This design was run with a modified .lib file in place of the original IHP SG13G2 PDK's. Gate delays, capacitances and power were changed (see the excerpt below), so these are not the results of the original IHP SG13G2. The PDK's .lef, .gds and wire RC files are unchanged.

===== config.mk =====
export PLATFORM = ihp-sg13g2
export DESIGN_NAME = tnn_frame_sequencer_flat
export DESIGN_NICKNAME = d
export VERILOG_FILES = /design/src/rtl/tnn_frame_sequencer_if.sv /design/src/rtl/tnn_frame_sequencer.sv /design/src/flat_wrapper.sv
export SDC_FILE = /design/constraint.sdc
export NUM_CORES = 1
export LEC_CHECK = 0
export BUFFER_PORTS_ARGS = -buffer_cell sg13g2_buf_2
export CAP_MARGIN = 20
export CORE_UTILIZATION = 40
export CTS_CLUSTER_DIAMETER = 40
export DETAILED_ROUTE_END_ITERATION = 7
export LIB_FILES = /design/modified/sg13g2_stdcell_typ_1p20V_25C.lib
export PLACE_DENSITY_LB_ADDON = 0.05
export SLEW_MARGIN = 20
export SYNTH_ARGS = -nofsm -noshare
export SYNTH_HDL_FRONTEND = slang
export SYNTH_SLANG_ARGS = --single-unit
export TNS_END_PERCENT = 10

===== constraint.sdc =====
create_clock -name clk -period 1 [get_ports clk]
set_input_delay 0.25 -clock clk [delete_from_list [all_inputs] [get_ports clk]]
set_output_delay 0.25 -clock clk [all_outputs]
set_load 0.05 [all_outputs]

===== src/rtl/tnn_frame_sequencer_if.sv =====
// Stream-side bus of the TNN frame sequencer: feature beats in, class results out.
interface tnn_frame_sequencer_if #(
    parameter int FEAT_W = 2
);
    logic              s_valid;
    logic              s_ready;
    logic [FEAT_W-1:0] s_data;
    logic              s_last;
    logic              m_valid;
    logic              m_ready;
    logic              m_class;
    logic              m_err;

    // Environment side: produces feature beats and consumes results.
    modport master (
        output s_valid, s_data, s_last, m_ready,
        input  s_ready, m_valid, m_class, m_err
    );

    // Sequencer side: consumes feature beats and produces results.
    modport slave (
        input  s_valid, s_data, s_last, m_ready,
        output s_ready, m_valid, m_class, m_err
    );
endinterface


===== src/rtl/tnn_frame_sequencer.sv =====
// Frame sequencer for a combinational approximate-TNN classifier core.
// Gathers serial 2-bit features into a frame, holds them on the core while it
// settles, samples the class bit and hands it out over valid/ready, counting
// delivered results and positive results with saturating counters.
module tnn_frame_sequencer #(
    parameter int N_FEAT      = 8,
    parameter int FEAT_W      = 2,
    parameter int EVAL_CYCLES = 1,
    parameter int CNT_W       = 16
) (
    input  logic                     clk,
    input  logic                     rst_n,
    tnn_frame_sequencer_if.slave     bus,
    output logic [N_FEAT*FEAT_W-1:0] core_feat,
    input  logic                     core_out,
    input  logic                     cnt_clear,
    output logic [CNT_W-1:0]         sample_count,
    output logic [CNT_W-1:0]         pos_count
);

    localparam int              IDX_W       = (N_FEAT > 1) ? $clog2(N_FEAT) : 1;
    localparam logic [IDX_W-1:0] LAST_IDX   = IDX_W'(N_FEAT - 1);
    localparam logic [3:0]      SETTLE_LAST = 4'(EVAL_CYCLES - 1);

    typedef enum logic [1:0] {
        LOAD,
        EVAL,
        OUT
    } state_t;

    state_t                     state;
    state_t                     next_state;
    logic [N_FEAT*FEAT_W-1:0]   feat_reg;
    logic [IDX_W-1:0]           idx;
    logic [3:0]                 settle_cnt;
    logic                       frame_err;
    logic                       m_class_r;
    logic                       m_err_r;
    logic                       accept;
    logic                       close_frame;
    logic                       settle_done;
    logic                       result_taken;

    // State register.
    always_ff @(posedge clk or negedge rst_n) begin
        if (!rst_n) begin
            state <= LOAD;
        end else begin
            state <= next_state;
        end
    end

    // Next-state logic and handshake strobes; only LOAD takes beats, only OUT offers results.
    always_comb begin
        next_state   = state;
        accept       = 1'b0;
        close_frame  = 1'b0;
        settle_done  = 1'b0;
        result_taken = 1'b0;
        bus.s_ready  = 1'b0;
        bus.m_valid  = 1'b0;
        case (state)
            LOAD: begin
                bus.s_ready = 1'b1;
                accept      = bus.s_valid;
                close_frame = accept && (bus.s_last || (idx == LAST_IDX));
                if (close_frame) begin
                    next_state = EVAL;
                end
            end
            EVAL: begin
                settle_done = (settle_cnt == SETTLE_LAST);
                if (settle_done) begin
                    next_state = OUT;
                end
            end
            OUT: begin
                bus.m_valid  = 1'b1;
                result_taken = bus.m_ready;
                if (result_taken) begin
                    next_state = LOAD;
                end
            end
            default: begin
                next_state = LOAD;
            end
        endcase
    end

    // Frame assembly, settle timing and result capture; a taken result wipes the frame.
    always_ff @(posedge clk or negedge rst_n) begin
        if (!rst_n) begin
            feat_reg   <= '0;
            idx        <= '0;
            settle_cnt <= '0;
            frame_err  <= 1'b0;
            m_class_r  <= 1'b0;
            m_err_r    <= 1'b0;
        end else begin
            if (accept) begin
                for (int k = 0; k < N_FEAT; k++) begin
                    if (idx == IDX_W'(k)) begin
                        feat_reg[k*FEAT_W +: FEAT_W] <= bus.s_data;
                    end
                end
                idx <= idx + 1'b1;
            end
            if (close_frame) begin
                frame_err  <= (idx != LAST_IDX) || !bus.s_last;
                settle_cnt <= '0;
            end else if (state == EVAL) begin
                settle_cnt <= settle_cnt + 1'b1;
            end
            if (settle_done) begin
                m_class_r <= core_out;
                m_err_r   <= frame_err;
            end
            if (result_taken) begin
                feat_reg <= '0;
                idx      <= '0;
            end
        end
    end

    // Saturating batch statistics; a clear beats a simultaneous result handshake.
    always_ff @(posedge clk or negedge rst_n) begin
        if (!rst_n) begin
            sample_count <= '0;
            pos_count    <= '0;
        end else if (cnt_clear) begin
            sample_count <= '0;
            pos_count    <= '0;
        end else if (result_taken) begin
            if (sample_count != '1) begin
                sample_count <= sample_count + 1'b1;
            end
            if (m_class_r && (pos_count != '1)) begin
                pos_count <= pos_count + 1'b1;
            end
        end
    end

    assign core_feat   = feat_reg;
    assign bus.m_class = m_class_r;
    assign bus.m_err   = m_err_r;

endmodule


===== src/flat_wrapper.sv =====
// flat-port wrapper written by rule: the top's interface ports become plain ports
module tnn_frame_sequencer_flat 
#(
    parameter int N_FEAT      = 8,
    parameter int FEAT_W      = 2,
    parameter int EVAL_CYCLES = 1,
    parameter int CNT_W       = 16
)
  (clk, rst_n, core_feat, core_out, cnt_clear, sample_count, pos_count, bus_s_valid, bus_s_data, bus_s_last, bus_m_ready, bus_s_ready, bus_m_valid, bus_m_class, bus_m_err);
  tnn_frame_sequencer_if #(.FEAT_W(FEAT_W)) bus_i ();
  input  logic clk;
  input  logic rst_n;
  output logic [N_FEAT*FEAT_W-1:0] core_feat;
  input  logic core_out;
  input  logic cnt_clear;
  output logic [CNT_W-1:0] sample_count;
  output logic [CNT_W-1:0] pos_count;
  input wire logic [$bits(bus_i.s_valid)-1:0] bus_s_valid;
  input wire logic [$bits(bus_i.s_data)-1:0] bus_s_data;
  input wire logic [$bits(bus_i.s_last)-1:0] bus_s_last;
  input wire logic [$bits(bus_i.m_ready)-1:0] bus_m_ready;
  output wire logic [$bits(bus_i.s_ready)-1:0] bus_s_ready;
  output wire logic [$bits(bus_i.m_valid)-1:0] bus_m_valid;
  output wire logic [$bits(bus_i.m_class)-1:0] bus_m_class;
  output wire logic [$bits(bus_i.m_err)-1:0] bus_m_err;
  assign bus_i.s_valid = bus_s_valid;
  assign bus_i.s_data = bus_s_data;
  assign bus_i.s_last = bus_s_last;
  assign bus_i.m_ready = bus_m_ready;
  assign bus_s_ready = bus_i.s_ready;
  assign bus_m_valid = bus_i.m_valid;
  assign bus_m_class = bus_i.m_class;
  assign bus_m_err = bus_i.m_err;
  tnn_frame_sequencer #(.N_FEAT(N_FEAT), .FEAT_W(FEAT_W), .EVAL_CYCLES(EVAL_CYCLES), .CNT_W(CNT_W)) u_core (.clk(clk), .rst_n(rst_n), .bus(bus_i), .core_feat(core_feat), .core_out(core_out), .cnt_clear(cnt_clear), .sample_count(sample_count), .pos_count(pos_count));
endmodule

===== ihp-sg13g2_excerpts/config.mk =====
# From ihp-sg13g2/config.mk (excerpt)
# A value set with ?= is a default, which the design's own settings replace.
export DONT_USE_CELLS += \
sg13g2_lgcp_1 \
sg13g2_sighold \
sg13g2_slgcp_1 \
sg13g2_dfrbp_2
export IO_PLACER_V ?= Metal2
export IO_PLACER_H ?= Metal3
export CORE_MARGIN ?= 17.5
export PLACE_DENSITY ?= 0.65
export MIN_ROUTING_LAYER    ?= Metal2
export MAX_ROUTING_LAYER    ?= Metal5

===== ihp-sg13g2_excerpts/tech.lef =====
# From ihp-sg13g2/lef/sg13g2_tech.lef (excerpt)
LAYER Metal2
  TYPE ROUTING ;
  DIRECTION VERTICAL ;
  PITCH 0.48 ;
  WIDTH 0.20 ;
END Metal2
LAYER Metal3
  TYPE ROUTING ;
  DIRECTION HORIZONTAL ;
  PITCH 0.42 ;
  WIDTH 0.20 ;
END Metal3
LAYER Metal4
  TYPE ROUTING ;
  DIRECTION VERTICAL ;
  PITCH 0.48 ;
  WIDTH 0.20 ;
END Metal4
LAYER Metal5
  TYPE ROUTING ;
  DIRECTION HORIZONTAL ;
  PITCH 0.42 ;
  WIDTH 0.20 ;
END Metal5
# From ihp-sg13g2/lef/sg13g2_stdcell.lef (excerpt)
SITE CoreSite
  CLASS CORE ;
  SIZE 0.48 BY 3.78 ;
END CoreSite

===== ihp-sg13g2_excerpts/setRC.tcl =====
# From ihp-sg13g2/setRC.tcl (excerpt)
# Resistance in kohm and capacitance in pF, per um of wire. Final timing uses extracted values instead.
set_layer_rc -layer Metal2 -resistance 2.53519E-03 -capacitance 1.69121E-04
set_layer_rc -layer Metal3 -resistance 1.54329E-03 -capacitance 1.82832E-04
set_layer_rc -layer Metal4 -resistance 6.31424E-04 -capacitance 1.66454E-04
set_layer_rc -layer Metal5 -resistance 6.84051E-04 -capacitance 8.57431E-05
set_wire_rc -signal -resistance 2.07259E-03 -capacitance 1.73072E-04
set_wire_rc -clock -resistance 2.48603E-03 -capacitance 1.44812E-04

===== ihp-sg13g2_excerpts/modified/cells.lib =====
/* Modified .lib (not the original IHP SG13G2 values) */
/* Excerpt of the modified library that the flow read. It holds, for a selection of cell families,
   the type with the most total area after synthesis of the first run. Some cells of the worst setup
   path after layout of the first run are included. Some of that path's arcs have their delay table,
   with only the index points near the path's slews and loads. The other tables are samples, cut to
   their first index points. Other cells, attributes and tables are omitted. */
/* /design/modified/sg13g2_stdcell_typ_1p20V_25C.lib (modified) */
library (sg13g2_stdcell_typ_1p20V_25C) {
  delay_model : table_lookup;
  capacitive_load_unit (1,pf);
  leakage_power_unit : "1pW";
  time_unit : "1ns";
  voltage_unit : "1V";
  nom_voltage : 1.2;
  power_lut_template (POWER_7x7ds1) {
    variable_1 : input_transition_time;
    variable_2 : total_output_net_capacitance;
  }
  lu_table_template (TIMING_DELAY_7x7ds1) {
    variable_1 : input_net_transition;
    variable_2 : total_output_net_capacitance;
  }
  power_lut_template (passive_POWER_7x1ds1) {
    variable_1 : input_transition_time;
  }
  cell (sg13g2_a21oi_1) {
    area : 9.072;
    cell_leakage_power : 176.295;
    pin (Y) {
      direction : "output";
      function : "!((A1*A2)+B1)";
      timing () {
        related_pin : "A1";
        timing_sense : negative_unate;
        timing_type : combinational;
        cell_rise (TIMING_DELAY_7x7ds1) {
          index_1 ("0.0186, 0.0966");
          index_2 ("0.001, 0.0234");
          values ( \
            "0.0262697, 0.100074", \
            "0.0406828, 0.118251" \
          );
        }
      }
    }
    pin (A1) {
      direction : "input";
      capacitance : 0.00295364;
    }
    pin (A2) {
      direction : "input";
      capacitance : 0.0029885;
    }
    pin (B1) {
      direction : "input";
      capacitance : 0.00282072;
    }
  }
  cell (sg13g2_and2_1) {
    area : 9.072;
    cell_leakage_power : 130.73;
    pin (X) {
      direction : "output";
      function : "(A*B)";
      timing () {
        related_pin : "A";
        timing_sense : positive_unate;
        timing_type : combinational;
        cell_rise (TIMING_DELAY_7x7ds1) {
          index_1 ("0.0186, 0.0966, 0.174");
          index_2 ("0.001, 0.0234, 0.039");
          values ( \
            "0.0682864, 0.139134, 0.184149", \
            "0.101442, 0.173292, 0.218228", \
            "0.123199, 0.195901, 0.241069" \
          );
        }
      }
    }
    pin (A) {
      direction : "input";
      capacitance : 0.00213575;
    }
    pin (B) {
      direction : "input";
      capacitance : 0.00213034;
    }
  }
  cell (sg13g2_buf_1) {
    area : 7.2576;
    cell_leakage_power : 99.2853;
    pin (X) {
      direction : "output";
      function : "A";
    }
    pin (A) {
      direction : "input";
      capacitance : 0.00181071;
    }
  }
  cell (sg13g2_buf_2) {
    area : 9.072;
    pin (X) {
      direction : "output";
      function : "A";
      timing () {
        related_pin : "A";
        timing_sense : positive_unate;
        timing_type : combinational;
        cell_rise (TIMING_DELAY_7x7ds1) {
          index_1 ("0.0966, 0.174");
          index_2 ("0.001, 0.0468");
          values ( \
            "0.0841576, 0.148251", \
            "0.10596, 0.171386" \
          );
        }
      }
    }
    pin (A) {
      direction : "input";
      capacitance : 0.00209541;
    }
  }
  cell (sg13g2_buf_4) {
    area : 14.5152;
    pin (X) {
      direction : "output";
      function : "A";
      timing () {
        related_pin : "A";
        timing_sense : positive_unate;
        timing_type : combinational;
        cell_rise (TIMING_DELAY_7x7ds1) {
          index_1 ("0.0186, 0.0966");
          index_2 ("0.001, 0.0936, 0.156");
          values ( \
            "0.0637764, 0.131825, 0.171445", \
            "0.101306, 0.170419, 0.209832" \
          );
        }
      }
    }
    pin (A) {
      direction : "input";
      capacitance : 0.00296172;
    }
  }
  cell (sg13g2_dfrbpq_1) {
    area : 48.9888;
    cell_leakage_power : 719.828;
    pin (Q) {
      direction : "output";
      function : "IQ";
      timing () {
        related_pin : "CLK";
        timing_sense : non_unate;
        timing_type : rising_edge;
        cell_fall (TIMING_DELAY_7x7ds1) {
          index_1 ("0.0186, 0.0966");
          index_2 ("0.001, 0.0234");
          values ( \
            "0.0894853, 0.121288", \
            "0.111299, 0.143175" \
          );
        }
      }
    }
    pin (CLK) {
      direction : "input";
      capacitance : 0.00307434;
      internal_power () {
        rise_power (passive_POWER_7x1ds1) {
          index_1 ("0.0186, 0.0966");
          values ( \
            "0.00695948, 0.00671611" \
          );
        }
      }
    }
    pin (D) {
      direction : "input";
      capacitance : 0.00157578;
    }
    pin (RESET_B) {
      direction : "input";
      capacitance : 0.00564619;
    }
    ff (IQ,IQN) {
      clear : "RESET_B'";
      clocked_on : "CLK";
      next_state : "D";
    }
  }
  cell (sg13g2_inv_1) {
    area : 5.4432;
    cell_leakage_power : 82.5342;
    pin (Y) {
      direction : "output";
      function : "!(A)";
      timing () {
        related_pin : "A";
        timing_sense : negative_unate;
        timing_type : combinational;
        cell_rise (TIMING_DELAY_7x7ds1) {
          index_1 ("0.0186, 0.0966, 0.174");
          index_2 ("0.001, 0.0234, 0.039");
          values ( \
            "0.0183026, 0.0755582, 0.114042", \
            "0.0354517, 0.113367, 0.153384", \
            "0.0440188, 0.143317, 0.188001" \
          );
        }
      }
    }
    pin (A) {
      direction : "input";
      capacitance : 0.00260938;
    }
  }
  cell (sg13g2_mux2_1) {
    area : 18.144;
    cell_leakage_power : 221.705;
    pin (X) {
      direction : "output";
      function : "(!S*A0)+(S*A1)";
      timing () {
        related_pin : "A0";
        timing_sense : positive_unate;
        timing_type : combinational;
        cell_rise (TIMING_DELAY_7x7ds1) {
          index_1 ("0.0186, 0.0966");
          index_2 ("0.001, 0.0234, 0.039");
          values ( \
            "0.0598771, 0.1134, 0.147043", \
            "0.0867929, 0.140568, 0.174284" \
          );
        }
      }
      internal_power () {
        related_pin : "S";
        rise_power (POWER_7x7ds1) {
          index_1 ("0.0186, 0.0966");
          index_2 ("0.001, 0.0234");
          values ( \
            "0.00880447, 0.00917365", \
            "0.00871587, 0.00906633" \
          );
        }
      }
    }
    pin (A0) {
      direction : "input";
      capacitance : 0.00325324;
    }
    pin (A1) {
      direction : "input";
      capacitance : 0.00337499;
    }
    pin (S) {
      direction : "input";
      capacitance : 0.00590886;
    }
  }
  cell (sg13g2_nand4_1) {
    area : 10.8864;
    cell_leakage_power : 81.4989;
    pin (Y) {
      direction : "output";
      function : "!(A*B*C*D)";
      timing () {
        related_pin : "A";
        timing_sense : negative_unate;
        timing_type : combinational;
        cell_rise (TIMING_DELAY_7x7ds1) {
          index_1 ("0.0186, 0.0966, 0.174");
          index_2 ("0.001, 0.0234");
          values ( \
            "0.0201683, 0.0671568", \
            "0.0388687, 0.0991585", \
            "0.048153, 0.124678" \
          );
        }
      }
    }
    pin (A) {
      direction : "input";
      capacitance : 0.00261264;
    }
    pin (B) {
      direction : "input";
      capacitance : 0.00273941;
    }
    pin (C) {
      direction : "input";
      capacitance : 0.00275645;
    }
    pin (D) {
      direction : "input";
      capacitance : 0.0027294;
    }
  }
  cell (sg13g2_nor2_1) {
    area : 7.2576;
    cell_leakage_power : 135.995;
    pin (Y) {
      direction : "output";
      function : "!(A+B)";
      timing () {
        related_pin : "A";
        timing_sense : negative_unate;
        timing_type : combinational;
        cell_rise (TIMING_DELAY_7x7ds1) {
          index_1 ("0.0186, 0.0966");
          index_2 ("0.001, 0.0234, 0.039");
          values ( \
            "0.0348168, 0.143521, 0.218038", \
            "0.0544568, 0.169353, 0.24412" \
          );
        }
      }
      internal_power () {
        related_pin : "B";
        rise_power (POWER_7x7ds1) {
          index_1 ("0.0186, 0.0966, 0.174");
          index_2 ("0.001, 0.0234");
          values ( \
            "0.00156733, 0.00186049", \
            "0.0015088, 0.00168276", \
            "0.00161692, 0.00166724" \
          );
        }
      }
    }
    pin (A) {
      direction : "input";
      capacitance : 0.00310149;
    }
    pin (B) {
      direction : "input";
      capacitance : 0.00297744;
    }
  }
  cell (sg13g2_o21ai_1) {
    area : 9.072;
    cell_leakage_power : 207.69;
    pin (Y) {
      direction : "output";
      function : "!((A1+A2)*B1)";
      timing () {
        related_pin : "A1";
        timing_sense : negative_unate;
        timing_type : combinational;
        cell_rise (TIMING_DELAY_7x7ds1) {
          index_1 ("0.0186, 0.0966");
          index_2 ("0.001, 0.0234");
          values ( \
            "0.0507995, 0.169957", \
            "0.0724647, 0.194584" \
          );
        }
      }
    }
    pin (A1) {
      direction : "input";
      capacitance : 0.00404586;
    }
    pin (A2) {
      direction : "input";
      capacitance : 0.00400872;
    }
    pin (B1) {
      direction : "input";
      capacitance : 0.00385156;
    }
  }
  cell (sg13g2_or4_1) {
    area : 14.5152;
    cell_leakage_power : 187.405;
    pin (X) {
      direction : "output";
      function : "(A+B+C+D)";
      timing () {
        related_pin : "A";
        timing_sense : positive_unate;
        timing_type : combinational;
        cell_rise (TIMING_DELAY_7x7ds1) {
          index_1 ("0.0186, 0.0966");
          index_2 ("0.001, 0.0234, 0.039");
          values ( \
            "0.0398545, 0.0809427, 0.107012", \
            "0.0652717, 0.10627, 0.132348" \
          );
        }
      }
    }
    pin (A) {
      direction : "input";
      capacitance : 0.00256197;
    }
    pin (B) {
      direction : "input";
      capacitance : 0.00247218;
    }
    pin (C) {
      direction : "input";
      capacitance : 0.00243975;
    }
    pin (D) {
      direction : "input";
      capacitance : 0.00235847;
    }
  }
  cell (sg13g2_xor2_1) {
    area : 14.5152;
    cell_leakage_power : 140.461;
    pin (X) {
      direction : "output";
      function : "(A^B)";
      timing () {
        related_pin : "A";
        timing_sense : non_unate;
        timing_type : combinational;
        cell_rise (TIMING_DELAY_7x7ds1) {
          index_1 ("0.0186, 0.0966");
          index_2 ("0.001, 0.0234, 0.039");
          values ( \
            "0.0334739, 0.10868, 0.160189", \
            "0.0497836, 0.127547, 0.179223" \
          );
        }
      }
    }
    pin (A) {
      direction : "input";
      capacitance : 0.00597508;
    }
    pin (B) {
      direction : "input";
      capacitance : 0.00534103;
    }
  }
}

The following results are with the modified .lib, not the original.
# [Use of the excerpt's cells after synthesis of the first run]
[synth_cells_by_type] cell="dfrbpq_1" n=60 area_um2=2939.3
[synth_cells_by_type] cell="mux2_1" n=29 area_um2=526.2
[synth_cells_by_type] cell="nor2_1" n=35 area_um2=254.0
[synth_cells_by_type] cell="nand4_1" n=17 area_um2=185.1
[synth_cells_by_type] cell="and2_1" n=19 area_um2=172.4
[synth_cells_by_type] cell="a21oi_1" n=17 area_um2=154.2
[synth_cells_by_type] cell="inv_1" n=21 area_um2=114.3
[synth_cells_by_type] cell="o21ai_1" n=10 area_um2=90.7
[synth_cells_by_type] cell="buf_1" n=11 area_um2=79.8
[synth_cells_by_type] cell="or4_1" n=5 area_um2=72.6
[synth_cells_by_type] cell="xor2_1" n=5 area_um2=72.6
[synth_cells_by_type] cell="buf_4" n=3 area_um2=43.5
[synth_cells_by_type] cell="buf_2" n=3 area_um2=27.2
[synth_cells_by_type] cell="types not in the excerpt (15)" n=91 area_um2=925.3
[synth_cells_by_type] cell="total" n=326 area_um2=5657.3

# [Worst setup path after layout of the first run, arc by arc]
# Loads are pin plus wire capacitance. Wire resistance can move a delay away from a plain table lookup.
[layout_path_start] path_kind="reg-to-output" launch_clk_at_ns=0.2641
[layout_path_arcs] cell="dfrbpq_1" pins="CLK to Q" edge_in_out="rise to fall" input_wire_delay_ns=0.0000 input_transition_ns=0.0268 output_load_pF=0.0155 cell_delay_ns=0.1122 out_arrival_ns=0.3764
[layout_path_arcs] cell="nor2_1" pins="A to Y" edge_in_out="fall to rise" input_wire_delay_ns=0.0000 input_transition_ns=0.0322 output_load_pF=0.0123 cell_delay_ns=0.0936 out_arrival_ns=0.4700
[layout_path_arcs] cell="buf_2" pins="A to X" edge_in_out="rise to rise" input_wire_delay_ns=0.0002 input_transition_ns=0.0970 output_load_pF=0.0171 cell_delay_ns=0.1068 out_arrival_ns=0.5770
[layout_path_arcs] cell="buf_4" pins="A to X" edge_in_out="rise to rise" input_wire_delay_ns=0.0002 input_transition_ns=0.0426 output_load_pF=0.0525 cell_delay_ns=0.1129 out_arrival_ns=0.6901
[layout_capture] arrival_time_ns=0.6907 required_ns=0.7500 setup_slack_ns=0.0593

The following results are with the modified .lib, not the original.
==> results of run 1 <==
-- layout make-up --
cell class              count  area (µm²)
inverters                  21         114
fillers                   828        6990
clock buffers              21         450
flip-flops and latches     60        2940
multi-input cells         228        2450
repair buffers            112         949
-- synth_stat cells, drive strengths merged --
cell,count,area (µm²)
dfrbpq,60,2940
or3,5,63.5
nand2,16,116
a221oi,3,43.5
buf,17,151
a22oi,1,10.8
nand2b,3,27.2
nor3,18,171
o21ai,10,90.7
nand3,8,72.6
a21oi,17,154
nand3b,3,38.1
mux2,29,526
or4,5,72.6
nor2b,14,127
xor2,5,72.6
or2,3,27.2
xnor2,1,14.5
nor2,35,254
nor4,14,185
nand4,17,185
and4,2,29.0
and2,19,172
inv,21,114
-- state kept, by name, indices dropped and copies added (netlist names) --
register	cells
u_core.bus.m_class	1
u_core.idx	3
u_core.settle_cnt	4
u_core.bus.m_err	1
u_core.frame_err	1
u_core.sample_count	16
u_core.state	2
u_core.pos_count	16
u_core.core_feat	16
-- timing repair --
item / 4_1_cts / 5_1_grt
setup endpoints to repair: 1 / 2
gates resized for setup: 2 / 1
pin swaps: 0 / 0
setup buffers: 0 / 3
-- where the power goes --
group | switching, mW | internal (mW)
sequential | 0.214 | 2.47
clock | 0.685 | 1.22
combinational | 1.15 | 0.620
total | 2.05 | 4.31
-- metrics by stage --
| stage | instances | total power [mW] | utilization | area, µm² |
|---|---|---|---|---|
| finish | 442 | 6.36 | 0.497 | 6910 |
| global route | 442 | 6.74 | 0.497 | 6910 |
| CTS | 439 | 6.41 | 0.495 | 6880 |
| detailed placement | 418 | 4.44 | 0.462 | 6420 |
| global placement | 418 | 4.43 | 0.462 | 6420 |
| floorplan | 326 | 3.92 | - | 5660 |
-- routing by layer --
metal / up-vias / wire length (µm) / global-route usage
Metal2: 1105 / 5830 / 0.167
Metal3: 22 / 4790 / 0.101
Metal4: 0 / 100 / 0
Metal5: - / 0 / 0
Metal1: 1419 / - / -
-- worst max-delay path, stage by stage, from the launching register on --
cell and delay (ns):
dfrbpq_1 0.11, nor2_1 0.09, buf_2 0.11, buf_4 0.11
-- cells by family after synthesis --
family | synth area share
multiplexers | 0.0930
flip-flops | 0.520
AO/OA/AOI/OAI | 0.0529
XOR/XNOR | 0.0154
AND/OR/NAND/NOR | 0.272
buffers and inverters | 0.0468
-- final timing paths --
path | from | end | slack, ns | depth (start not counted)
worst max-delay path | u_core.state[1]$_DFFE_PN0P_ | bus_s_ready | 0.06 | 3
worst min-delay path | bus_s_last | u_core.frame_err$_DFFE_PN0P_ | 0.09 | 2
worst max register to register | u_core.sample_count[8]$_DFFE_PN0P_ | u_core.sample_count[12]$_DFFE_PN0P_ | 0.09 | 5
worst min register to register | u_core.sample_count[10]$_DFFE_PN0P_ | u_core.sample_count[10]$_DFFE_PN0P_ | 0.17 | 2
max in group asynchronous | rst_n | u_core.pos_count[7]$_DFFE_PN0P_ | 0.52 | 3
min in group asynchronous | rst_n | u_core.settle_cnt[2]$_DFFE_PN0P_ | 0.16 | 1
==> results.txt, run 1 <==
----------------------------------------------------
[Floorplan]
  Row count ... 31
  DIE WIDTH ... 154 µm
  Starting density of the core ... 0.407
  Die Height ... 154 µm
  Core area ... 13900 µm²
  Total number of tap cells ... 0
  Boundary Pins ... 61
  Die outline area ... between 20000 and 25000 µm²

[Global routing]
  Overall routing resource usage ... 0.0653
  Largest net degree at the start of global routing ... 17
  Grt total ovfl ... 0
  Via count of the first global-routing pass ... 2741
  Antenna violations before repair ... 0
  Global-route wire length before repair ... 17700 µm

[Clocking]
  Count of H-tree levels built during CTS ... 4
  Clock slew seen by the registers of the worst setup and hold paths ... 0.03 ns
  Number of hold-repair buffers added at the cts stage ... 0
  Number of sinks on the clock net ... 60
  CTS tree ... built
  TritonCTS Buffers ... 17
  Root buffer selected by CTS ... buf_4
  Maximum buffer depth of the clock tree ... 2
  Source-to-sink clock delay at the later pin of the worst-skew pair ... between 0.2 and 0.3 ns

[Setup path]
  Arrival time of the worst setup path ... 0.69 ns
  Required time at the worst-slack endpoint ... 0.75 ns
  Type of the worst setup path ... register to output pin
  Maximum fanout encountered on the critical timing path ... 4
  Startpoint types ... register
  Kind of end point of the critical path ... output pin

[Timing]
  Number of hold violations in the final report ... 0
  Tightest hold margin ... 0.0873 ns
  Least-Margin Pin Slew ... 0.228 ns
  Endpoints failing setup ... 0
  Total negative setup slack ... 0 ns
  Worst clock skew ... 0.00300 ns
  Achievable frequency ... 1060 MHz
  Slew Limit Fails ... 0
  Fin crit period ... 0.941 ns
  Final cycle utilization of the critical path ... 0.941
  Worst setup slack after layout ... 0.0593 ns
  RSZ-0062 raised after global routing ... yes
  Pins over their fanout limit ... 1
  Worst-case headroom to the max-slew limit ... 0.909

[Cells and area]
  Number of nets at the end of the flow ... 449
  Number of antenna diodes ... 0
  Area delta synth->final ... 22.1%
  Most common cell after layout, fill and taps aside ... buf_2
  Most frequent cells in the layout ... buf_2, dfrbpq_1, buf_1
  Fraction of layout instances using a drive strength above 1 ... 0.213

[Route]
  Antenna violation net count after detailed routing ... 0
  Pre-Repair DR Iteration Count ... 4
  Starting DRC count in detailed routing ... 154
  Routed WL per cell ... 24.3 µm
  Via/cell ratio ... ~5.8
  Final WL ... 10700 µm
  Total via count in the routed design ... 2546
  DRC violations left ... 0

[Logic synthesis]
  Post-synthesis sequential element count ... 60
  Syn Area/Cell ... 17.4 µm²
  Share of synthesized area occupied by flip-flops and latches ... 0.520
  Netlist Area Pre-Place ... 5660 µm²
  Library cells used by synthesis ... 28
  Mapped Nets ... 335
  Yosys warning count ... 1
  Cells after Synth ... 326

[Run status]
  Violations in the final reports ... fanout limit
  Status ... finished, violations left

[Job]
  Max Cap Viol ... 0

[Power and ir drop]
  VDD IR max ... 17.6 mV
  Leak pwr ... 510 nW
  Power density of the placed cells ... a little over 900 nW/µm²

[Placed design]
  Port buffer count ... 60
  Worst slack after detailed placement ... -0.0378 ns
  HPWL after detailed placement ... 8250 µm
  Final weighted congestion in routability-driven placement ... 0.481

[Worst hold path]
  HP Class ... input pin to register

----------------------------------------------------
Power figures use the tool's default switching activity.
==> run 2, diff against run 1 <==
--- a/config.mk
+++ b/config.mk
@@ -12,6 +12,7 @@
 export DETAILED_ROUTE_END_ITERATION = 7
 export LIB_FILES = /design/modified/sg13g2_stdcell_typ_1p20V_25C.lib
 export PLACE_DENSITY_LB_ADDON = 0.05
+export RECOVER_POWER = 50
 export SLEW_MARGIN = 20
 export SYNTH_ARGS = -nofsm -noshare
 export SYNTH_HDL_FRONTEND = slang
==> constraint.sdc (replaced) <==
create_clock -name clk -period 1.1 [get_ports clk]
set_input_delay 0.275 -clock clk [delete_from_list [all_inputs] [get_ports clk]]
set_output_delay 0.275 -clock clk [all_outputs]
set_load 0.05 [all_outputs]
The following results are with the modified .lib, not the original.
==> run 2 against run 1 <==
Against the previous run:
- the run still ends with fanout limit unresolved
- combinational power decreased by 13%
- die area unchanged
- first-iteration DRC count increased by 19%
- worst hold slack improved by 0.019 ns
- count of clock-buffer cells in the layout unchanged
- critical path depth unchanged
- final area decreased by 1.9%
- sequential power decreased by 8.9%
- critical endpoint unchanged
==> results.txt, run 2 (synthesized netlist as in run 1, its figures left out) <==
----------------------------------------------------
[Run status]
  Status ... finished, violations left
  Violations in the final reports ... fanout limit

[Global routing]
  Via count of the first global-routing pass ... 2721
  Global-route wire length before repair ... 17500 µm
  Largest net degree at the start of global routing ... 17
  Grt total ovfl ... 0
  Antenna violations before repair ... 0
  Overall routing resource usage ... 0.0658

[Placed design]
  HPWL after detailed placement ... a little over 8000 µm
  Post-detailed-placement cell area ... 6330 µm²
  Port buffer count ... 60
  Final weighted congestion in routability-driven placement ... ~0.47

[Power and ir drop]
  Leak pwr ... 518 nW
  Power density of the placed cells ... 843 nW/µm²
  VDD IR max ... 12.4 mV
  Power, Total ... 5.71 mW

[Clocking]
  Number of sinks on the clock net ... 60
  Source-to-sink clock delay at the later pin of the worst-skew pair ... 0.27 ns
  Clock slew seen by the registers of the worst setup and hold paths ... 0.03 ns
  TritonCTS Buffers ... 17
  Count of H-tree levels built during CTS ... 4
  Maximum buffer depth of the clock tree ... 2
  Number of hold-repair buffers added at the cts stage ... 0
  Root buffer selected by CTS ... buf_4
  CTS tree ... built

[Setup path]
  Maximum fanout encountered on the critical timing path ... 8
  Worst stage delay on the critical path ... 0.12 ns
  Launching point of the worst reg2reg path ... u_core.sample_count[8]$_DFFE_PN0P_
  Startpoint types ... register
  Library cell contributing the largest single delay on the critical path ... dfrbpq_1
  Depth of the critical timing path with buffers and inverters included ... 3
  Worst r2r path cells ... 5
  Number of buffer and inverter instances along the worst setup path ... 2
  Required time at the worst-slack endpoint ... ~0.8 ns
  Sequence of cells on the critical path ... nor2_2 > buf_2 > buf_4
  Start point of the critical path ... u_core.state[1]$_DFFE_PN0P_
  Flop2flop setup slack ... 0.19 ns
  Crit Reg-Reg Endpoint ... u_core.sample_count[12]$_DFFE_PN0P_
  Worst path top cell family by delay ... buffers and inverters
  Kind of end point of the critical path ... output pin
  Arrival time of the worst setup path ... 0.74 ns
  Type of the worst setup path ... register to output pin
  Timing endpoint of the critical path ... bus_s_ready

[Worst hold path]
  HP Class ... input pin to register

[Cells and area]
  Number of antenna diodes ... 0
  Most common cell after layout, fill and taps aside ... dfrbpq_1
  Number of nets at the end of the flow ... 435
  Flip-flop and latch area ... ~2900 µm²
  Layout fillers ... 832
  Cell area after layout ... 6770 µm²
  Area delta synth->final ... 19.8%
  Most frequent cells in the layout ... dfrbpq_1, buf_2, buf_1
  Multi-input logic area ... 2460 µm²
  Fraction of layout instances using a drive strength above 1 ... 0.187

[Route]
  Antenna violation net count after detailed routing ... 0
  Starting DRC count in detailed routing ... 183
  Routed WL per cell ... roughly 25 µm
  Total via count in the routed design ... 2564
  Final WL ... 10700 µm
  DRC violations left ... 0
  Via/cell ratio ... around 6.0
  Pre-Repair DR Iteration Count ... 4

[Floorplan]
  Die Height ... 154 µm
  DIE WIDTH ... 154 µm
  Die outline area ... 23700 µm²
  Total number of tap cells ... 0
  Starting density of the core ... 0.407
  Row count ... 31
  Boundary Pins ... 61
  Core area ... between 10000 and 15000 µm²

[Timing]
  Fin crit period ... 1.01 ns
  Number of hold violations in the final report ... 0
  Least-Margin Pin Slew ... 0.236 ns
  Worst-case headroom to the max-slew limit ... 0.906
  Total negative setup slack ... 0 ns
  Slew Limit Fails ... 0
  Achievable frequency ... 987 MHz
  RSZ-0062 raised after global routing ... no
  Endpoints failing setup ... 0
  Worst clock skew ... 0.0120 ns
  Final cycle utilization of the critical path ... 0.921
  Pins over their fanout limit ... 1

[Job]
  Max Cap Viol ... 0

----------------------------------------------------
-- run 2: through the flow --
stage | worst slack [ns] | hold WS (ns) | cells | util
2_1_floorplan | 0.178 | 0.169 | 326 | -
3_3_place_gp | 0.0478 | 0.167 | 407 | 0.456
5_1_grt | 0.0184 | 0.0842 | 428 | 0.488
6_report | 0.0873 | 0.106 | 428 | 0.488
4_1_cts | 0.0315 | 0.0909 | 428 | 0.488
3_5_place_dp | 0.0378 | 0.169 | 407 | 0.456
-- run 2: worst min path at each step --
stage | startpoint | slack (ns) | to | cells past startpoint
2_1_floorplan | u_core.frame_err$_DFFE_PN0P_ | 0.17 | u_core.frame_err$_DFFE_PN0P_ | 2
3_3_place_gp | u_core.bus.m_err$_DFFE_PN0P_ | 0.17 | u_core.bus.m_err$_DFFE_PN0P_ | 2
3_5_place_dp | u_core.bus.m_err$_DFFE_PN0P_ | 0.17 | u_core.bus.m_err$_DFFE_PN0P_ | 2
4_1_cts | bus_s_last | 0.09 | u_core.frame_err$_DFFE_PN0P_ | 2
5_1_grt | bus_s_last | 0.08 | u_core.frame_err$_DFFE_PN0P_ | 2
6_report | bus_s_last | 0.11 | u_core.frame_err$_DFFE_PN0P_ | 2
-- run 2: final cells by class --
class | count | share of cell area
Multi-Input combinational cell | 228 | 0.363
Timing Repair Buffer | 98 | 0.120
Clock buffer | 21 | 0.0664
Sequential cell | 60 | 0.434
Inverter | 21 | 0.0169
-- run 2: power breakdown --
part / switching, mW / total, mW / internal, mW
clock network: 0.618 / 1.73 / 1.11
logic: 1.03 / 1.54 / 0.508
registers: 0.199 / 2.45 / 2.25
total: 1.85 / 5.71 / 3.86
-- run 2: worst register-to-register path, stage by stage, from the launching register on --
cell	delay (ns)
dfrbpq_1	0.13
nand4_1	0.17
buf_1	0.12
or2_1	0.09
nor4_1	0.18
mux2_1	0.16
-- run 2: timing repair --
| action | 4_1_cts | 5_1_grt |
|---|---|---|
| gates resized for setup | 1 | 2 |
| setup buffers | 0 | 0 |
| setup endpoints to repair | 1 | 1 |
-- run 2: routing by layer --
metal | share of wire | wire length [µm] | global-route usage | vias up
Metal5 | 0 | 0 | 0 | -
Metal3 | 0.45 | 4800 | 0.105 | 36
Metal2 | 0.54 | 5810 | 0.166 | 1132
Metal1 | - | - | - | 1396
Metal4 | 0.013 | 138 | 0 | 0
==> run 3, diff against run 2 <==
--- a/config.mk
+++ b/config.mk
@@ -11,8 +11,8 @@
 export CTS_CLUSTER_DIAMETER = 40
 export DETAILED_ROUTE_END_ITERATION = 7
 export LIB_FILES = /design/modified/sg13g2_stdcell_typ_1p20V_25C.lib
-export PLACE_DENSITY_LB_ADDON = 0.05
-export RECOVER_POWER = 50
+export PLACE_DENSITY = 0.61
+export RECOVER_POWER = 25
 export SLEW_MARGIN = 20
 export SYNTH_ARGS = -nofsm -noshare
 export SYNTH_HDL_FRONTEND = slang
The following results are with the modified .lib, not the original.
==> run 3 against run 2 <==
Against the previous run:
- the flow still finishes with violations (fanout limit)
- count of clock-buffer cells in the layout did not move
- sequential power about the same
- clock skew is 0.0098 ns lower
- global-route usage shrank 0.33 points
- first-iteration DRC count down 24%
- worst hold slack better by 0.0030 ns
- worst setup slack gained 0.013 ns
- via count is 0.31% lower
- non-clock buffer count down 5
- final cell count is 1.2% lower
- final area fell by 0.29%
- critical path type unchanged
- highest routed layer unchanged
==> results.txt, run 3 (synthesized netlist as in run 1, its figures left out) <==
----------------------------------------------------
[Timing]
  Worst setup slack after layout ... 0.100 ns
  Tightest hold margin ... 0.109 ns
  Final cycle utilization of the critical path ... 0.909
  RSZ-0062 raised after global routing ... no
  Worst clock skew ... about 0.0022 ns
  Fin crit period ... 1.00 ns
  Number of hold violations in the final report ... 0
  Worst-case headroom to the max-slew limit ... 0.899
  Pins over their fanout limit ... 1
  Slew Limit Fails ... 0
  Total negative setup slack ... 0 ns
  Least-Margin Pin Slew ... 0.252 ns
  Endpoints failing setup ... 0
  Achievable frequency ... ~1000 MHz

[Setup path]
  Worst path top cell family by delay ... buffers and inverters
  Launching point of the worst reg2reg path ... u_core.pos_count[0]$_DFFE_PN0P_
  Crit Reg-Reg Endpoint ... u_core.pos_count[14]$_DFFE_PN0P_
  Worst r2r path cells ... 5
  Timing endpoint of the critical path ... bus_s_ready
  Worst stage delay on the critical path ... about 0.12 ns
  Library cell contributing the largest single delay on the critical path ... dfrbpq_1
  Start point of the critical path ... u_core.state[1]$_DFFE_PN0P_
  Required time at the worst-slack endpoint ... 0.82 ns
  Maximum fanout encountered on the critical timing path ... 7
  Kind of end point of the critical path ... output pin
  Number of buffer and inverter instances along the worst setup path ... 2
  Flop2flop setup slack ... 0.20 ns
  Arrival time of the worst setup path ... ~0.73 ns
  Sequence of cells on the critical path ... nor2_2 > buf_2 > buf_4
  Startpoint types ... register
  Depth of the critical timing path with buffers and inverters included ... 3
  Type of the worst setup path ... register to output pin

[Clocking]
  Root buffer selected by CTS ... buf_4
  Maximum buffer depth of the clock tree ... 2
  Number of hold-repair buffers added at the cts stage ... 0
  CTS tree ... built
  Source-to-sink clock delay at the later pin of the worst-skew pair ... 0.27 ns
  Count of H-tree levels built during CTS ... 4
  Clock slew seen by the registers of the worst setup and hold paths ... 0.03 ns
  Number of sinks on the clock net ... 60
  Buffers inserted during post-CTS setup optimization ... 0
  TritonCTS Buffers ... 17

[Route]
  Pre-Repair DR Iteration Count ... 5
  Detail Route Metal4 WL ... between 80 and 90 µm
  Final WL ... 10400 µm
  DRC violations left ... 0
  Routed WL per cell ... between 20 and 25 µm
  Via/cell ratio ... just over 6
  Total via count in the routed design ... 2556
  Antenna violation net count after detailed routing ... 0
  Starting DRC count in detailed routing ... around 140
  DR WL Metal3 ... about 4500 µm
  Routed length on Metal2 ... 5830 µm
  Highest metal used ... Metal4

[Cells and area]
  Most common cell after layout, fill and taps aside ... buf_2
  Fraction of layout instances using a drive strength above 1 ... 0.210
  Layout fillers ... 821
  Area delta synth->final ... 19.4%
  Most frequent cells in the layout ... buf_2, dfrbpq_1, nor2_1
  Number of antenna diodes ... 0
  Cell area after layout ... 6760 µm²
  Number of nets at the end of the flow ... 430

[Worst hold path]
  HP Class ... input pin to register

[Placed design]
  Final weighted congestion in routability-driven placement ... 0.483
  HPWL after detailed placement ... 8100 µm
  Post-detailed-placement cell area ... 6300 µm²
  Worst slack after detailed placement ... a little over 0.06 ns
  Port buffer count ... 60

[Floorplan]
  DIE WIDTH ... 154 µm
  Total number of tap cells ... 0
  Core area ... 13900 µm²
  Die Height ... 154 µm
  Boundary Pins ... 61
  Starting density of the core ... 0.407
  Row count ... 31
  Die outline area ... 23700 µm²

[Global routing]
  Overall routing resource usage ... 0.0625
  Via count of the first global-routing pass ... around 2600
  Global-route wire length before repair ... 16700 µm
  Largest net degree at the start of global routing ... 17
  Antenna violations before repair ... 0
  Grt total ovfl ... 0

[Power and ir drop]
  Leak pwr ... 523 nW
  Power density of the placed cells ... 848 nW/µm²
  VDD IR max ... 6.22 mV

[Job]
  Max Cap Viol ... 0

[Run status]
  Violations in the final reports ... fanout limit
  Status ... finished, violations left

----------------------------------------------------
==> run 3: cell count changes in the layout (fill, tap and decap cells not counted), sizes merged <==
cell	delta
buf	-5
==> run 3: layer usage <==
layer,vias to the layer above,global-route usage
Metal1,1378,-
Metal2,1152,0.164
Metal3,26,0.0940
Metal4,0,0
Metal5,-,0
==> run 3: how the worst min path moves through the flow <==
| stage | to | depth (start not counted) | from | slack (ns) |
|---|---|---|---|---|
| 2_1_floorplan | u_core.frame_err$_DFFE_PN0P_ | 2 | u_core.frame_err$_DFFE_PN0P_ | 0.17 |
| 3_3_place_gp | u_core.sample_count[10]$_DFFE_PN0P_ | 2 | u_core.sample_count[10]$_DFFE_PN0P_ | 0.17 |
| 3_5_place_dp | u_core.bus.m_err$_DFFE_PN0P_ | 2 | u_core.bus.m_err$_DFFE_PN0P_ | 0.17 |
| 4_1_cts | u_core.frame_err$_DFFE_PN0P_ | 2 | bus_s_last | 0.1 |
| 5_1_grt | u_core.frame_err$_DFFE_PN0P_ | 2 | bus_s_last | 0.09 |
| 6_report | u_core.frame_err$_DFFE_PN0P_ | 2 | bus_s_last | 0.11 |
==> run 3: area by class of cell <==
class | count | area [µm²] | share of cell area
clock buffer | 21 | 450 | 0.0666
inverter | 21 | 114 | 0.0169
multi-input combinational | 228 | 2460 | 0.364
sequential | 60 | 2940 | 0.435
timing repair buffer | 93 | 795 | 0.118
==> run 3: worst reg2reg max path: cells and delay by family (launching register included) <==
family | cells | stage delay (ns)
simple gates | 3 | 0.45
flops | 1 | 0.14
compound gates | 1 | 0.09
buf+inv | 1 | 0.14
==> run 3: timing repair <==
item | CTS | global route
setup endpoints to repair | 1 | 1
cloned | 0 | 0
resized for setup | 1 | 2
==> run 3: metrics by stage <==
| stage | power [mW] | instances | util |
|---|---|---|---|
| after floorplan | 3.56 | 326 | - |
| after global placement | 4.02 | 402 | 0.453 |
| after detailed placement | 4.05 | 402 | 0.453 |
| after CTS | 5.79 | 423 | 0.486 |
| after global routing | 6.05 | 423 | 0.486 |
| final | 5.73 | 423 | 0.486 |
==> run 3: where the power goes <==
group	switching [mW]	internal, mW
registers	0.211	2.25
logic	1.03	0.532
clock network	0.598	1.11
total	1.84	3.89
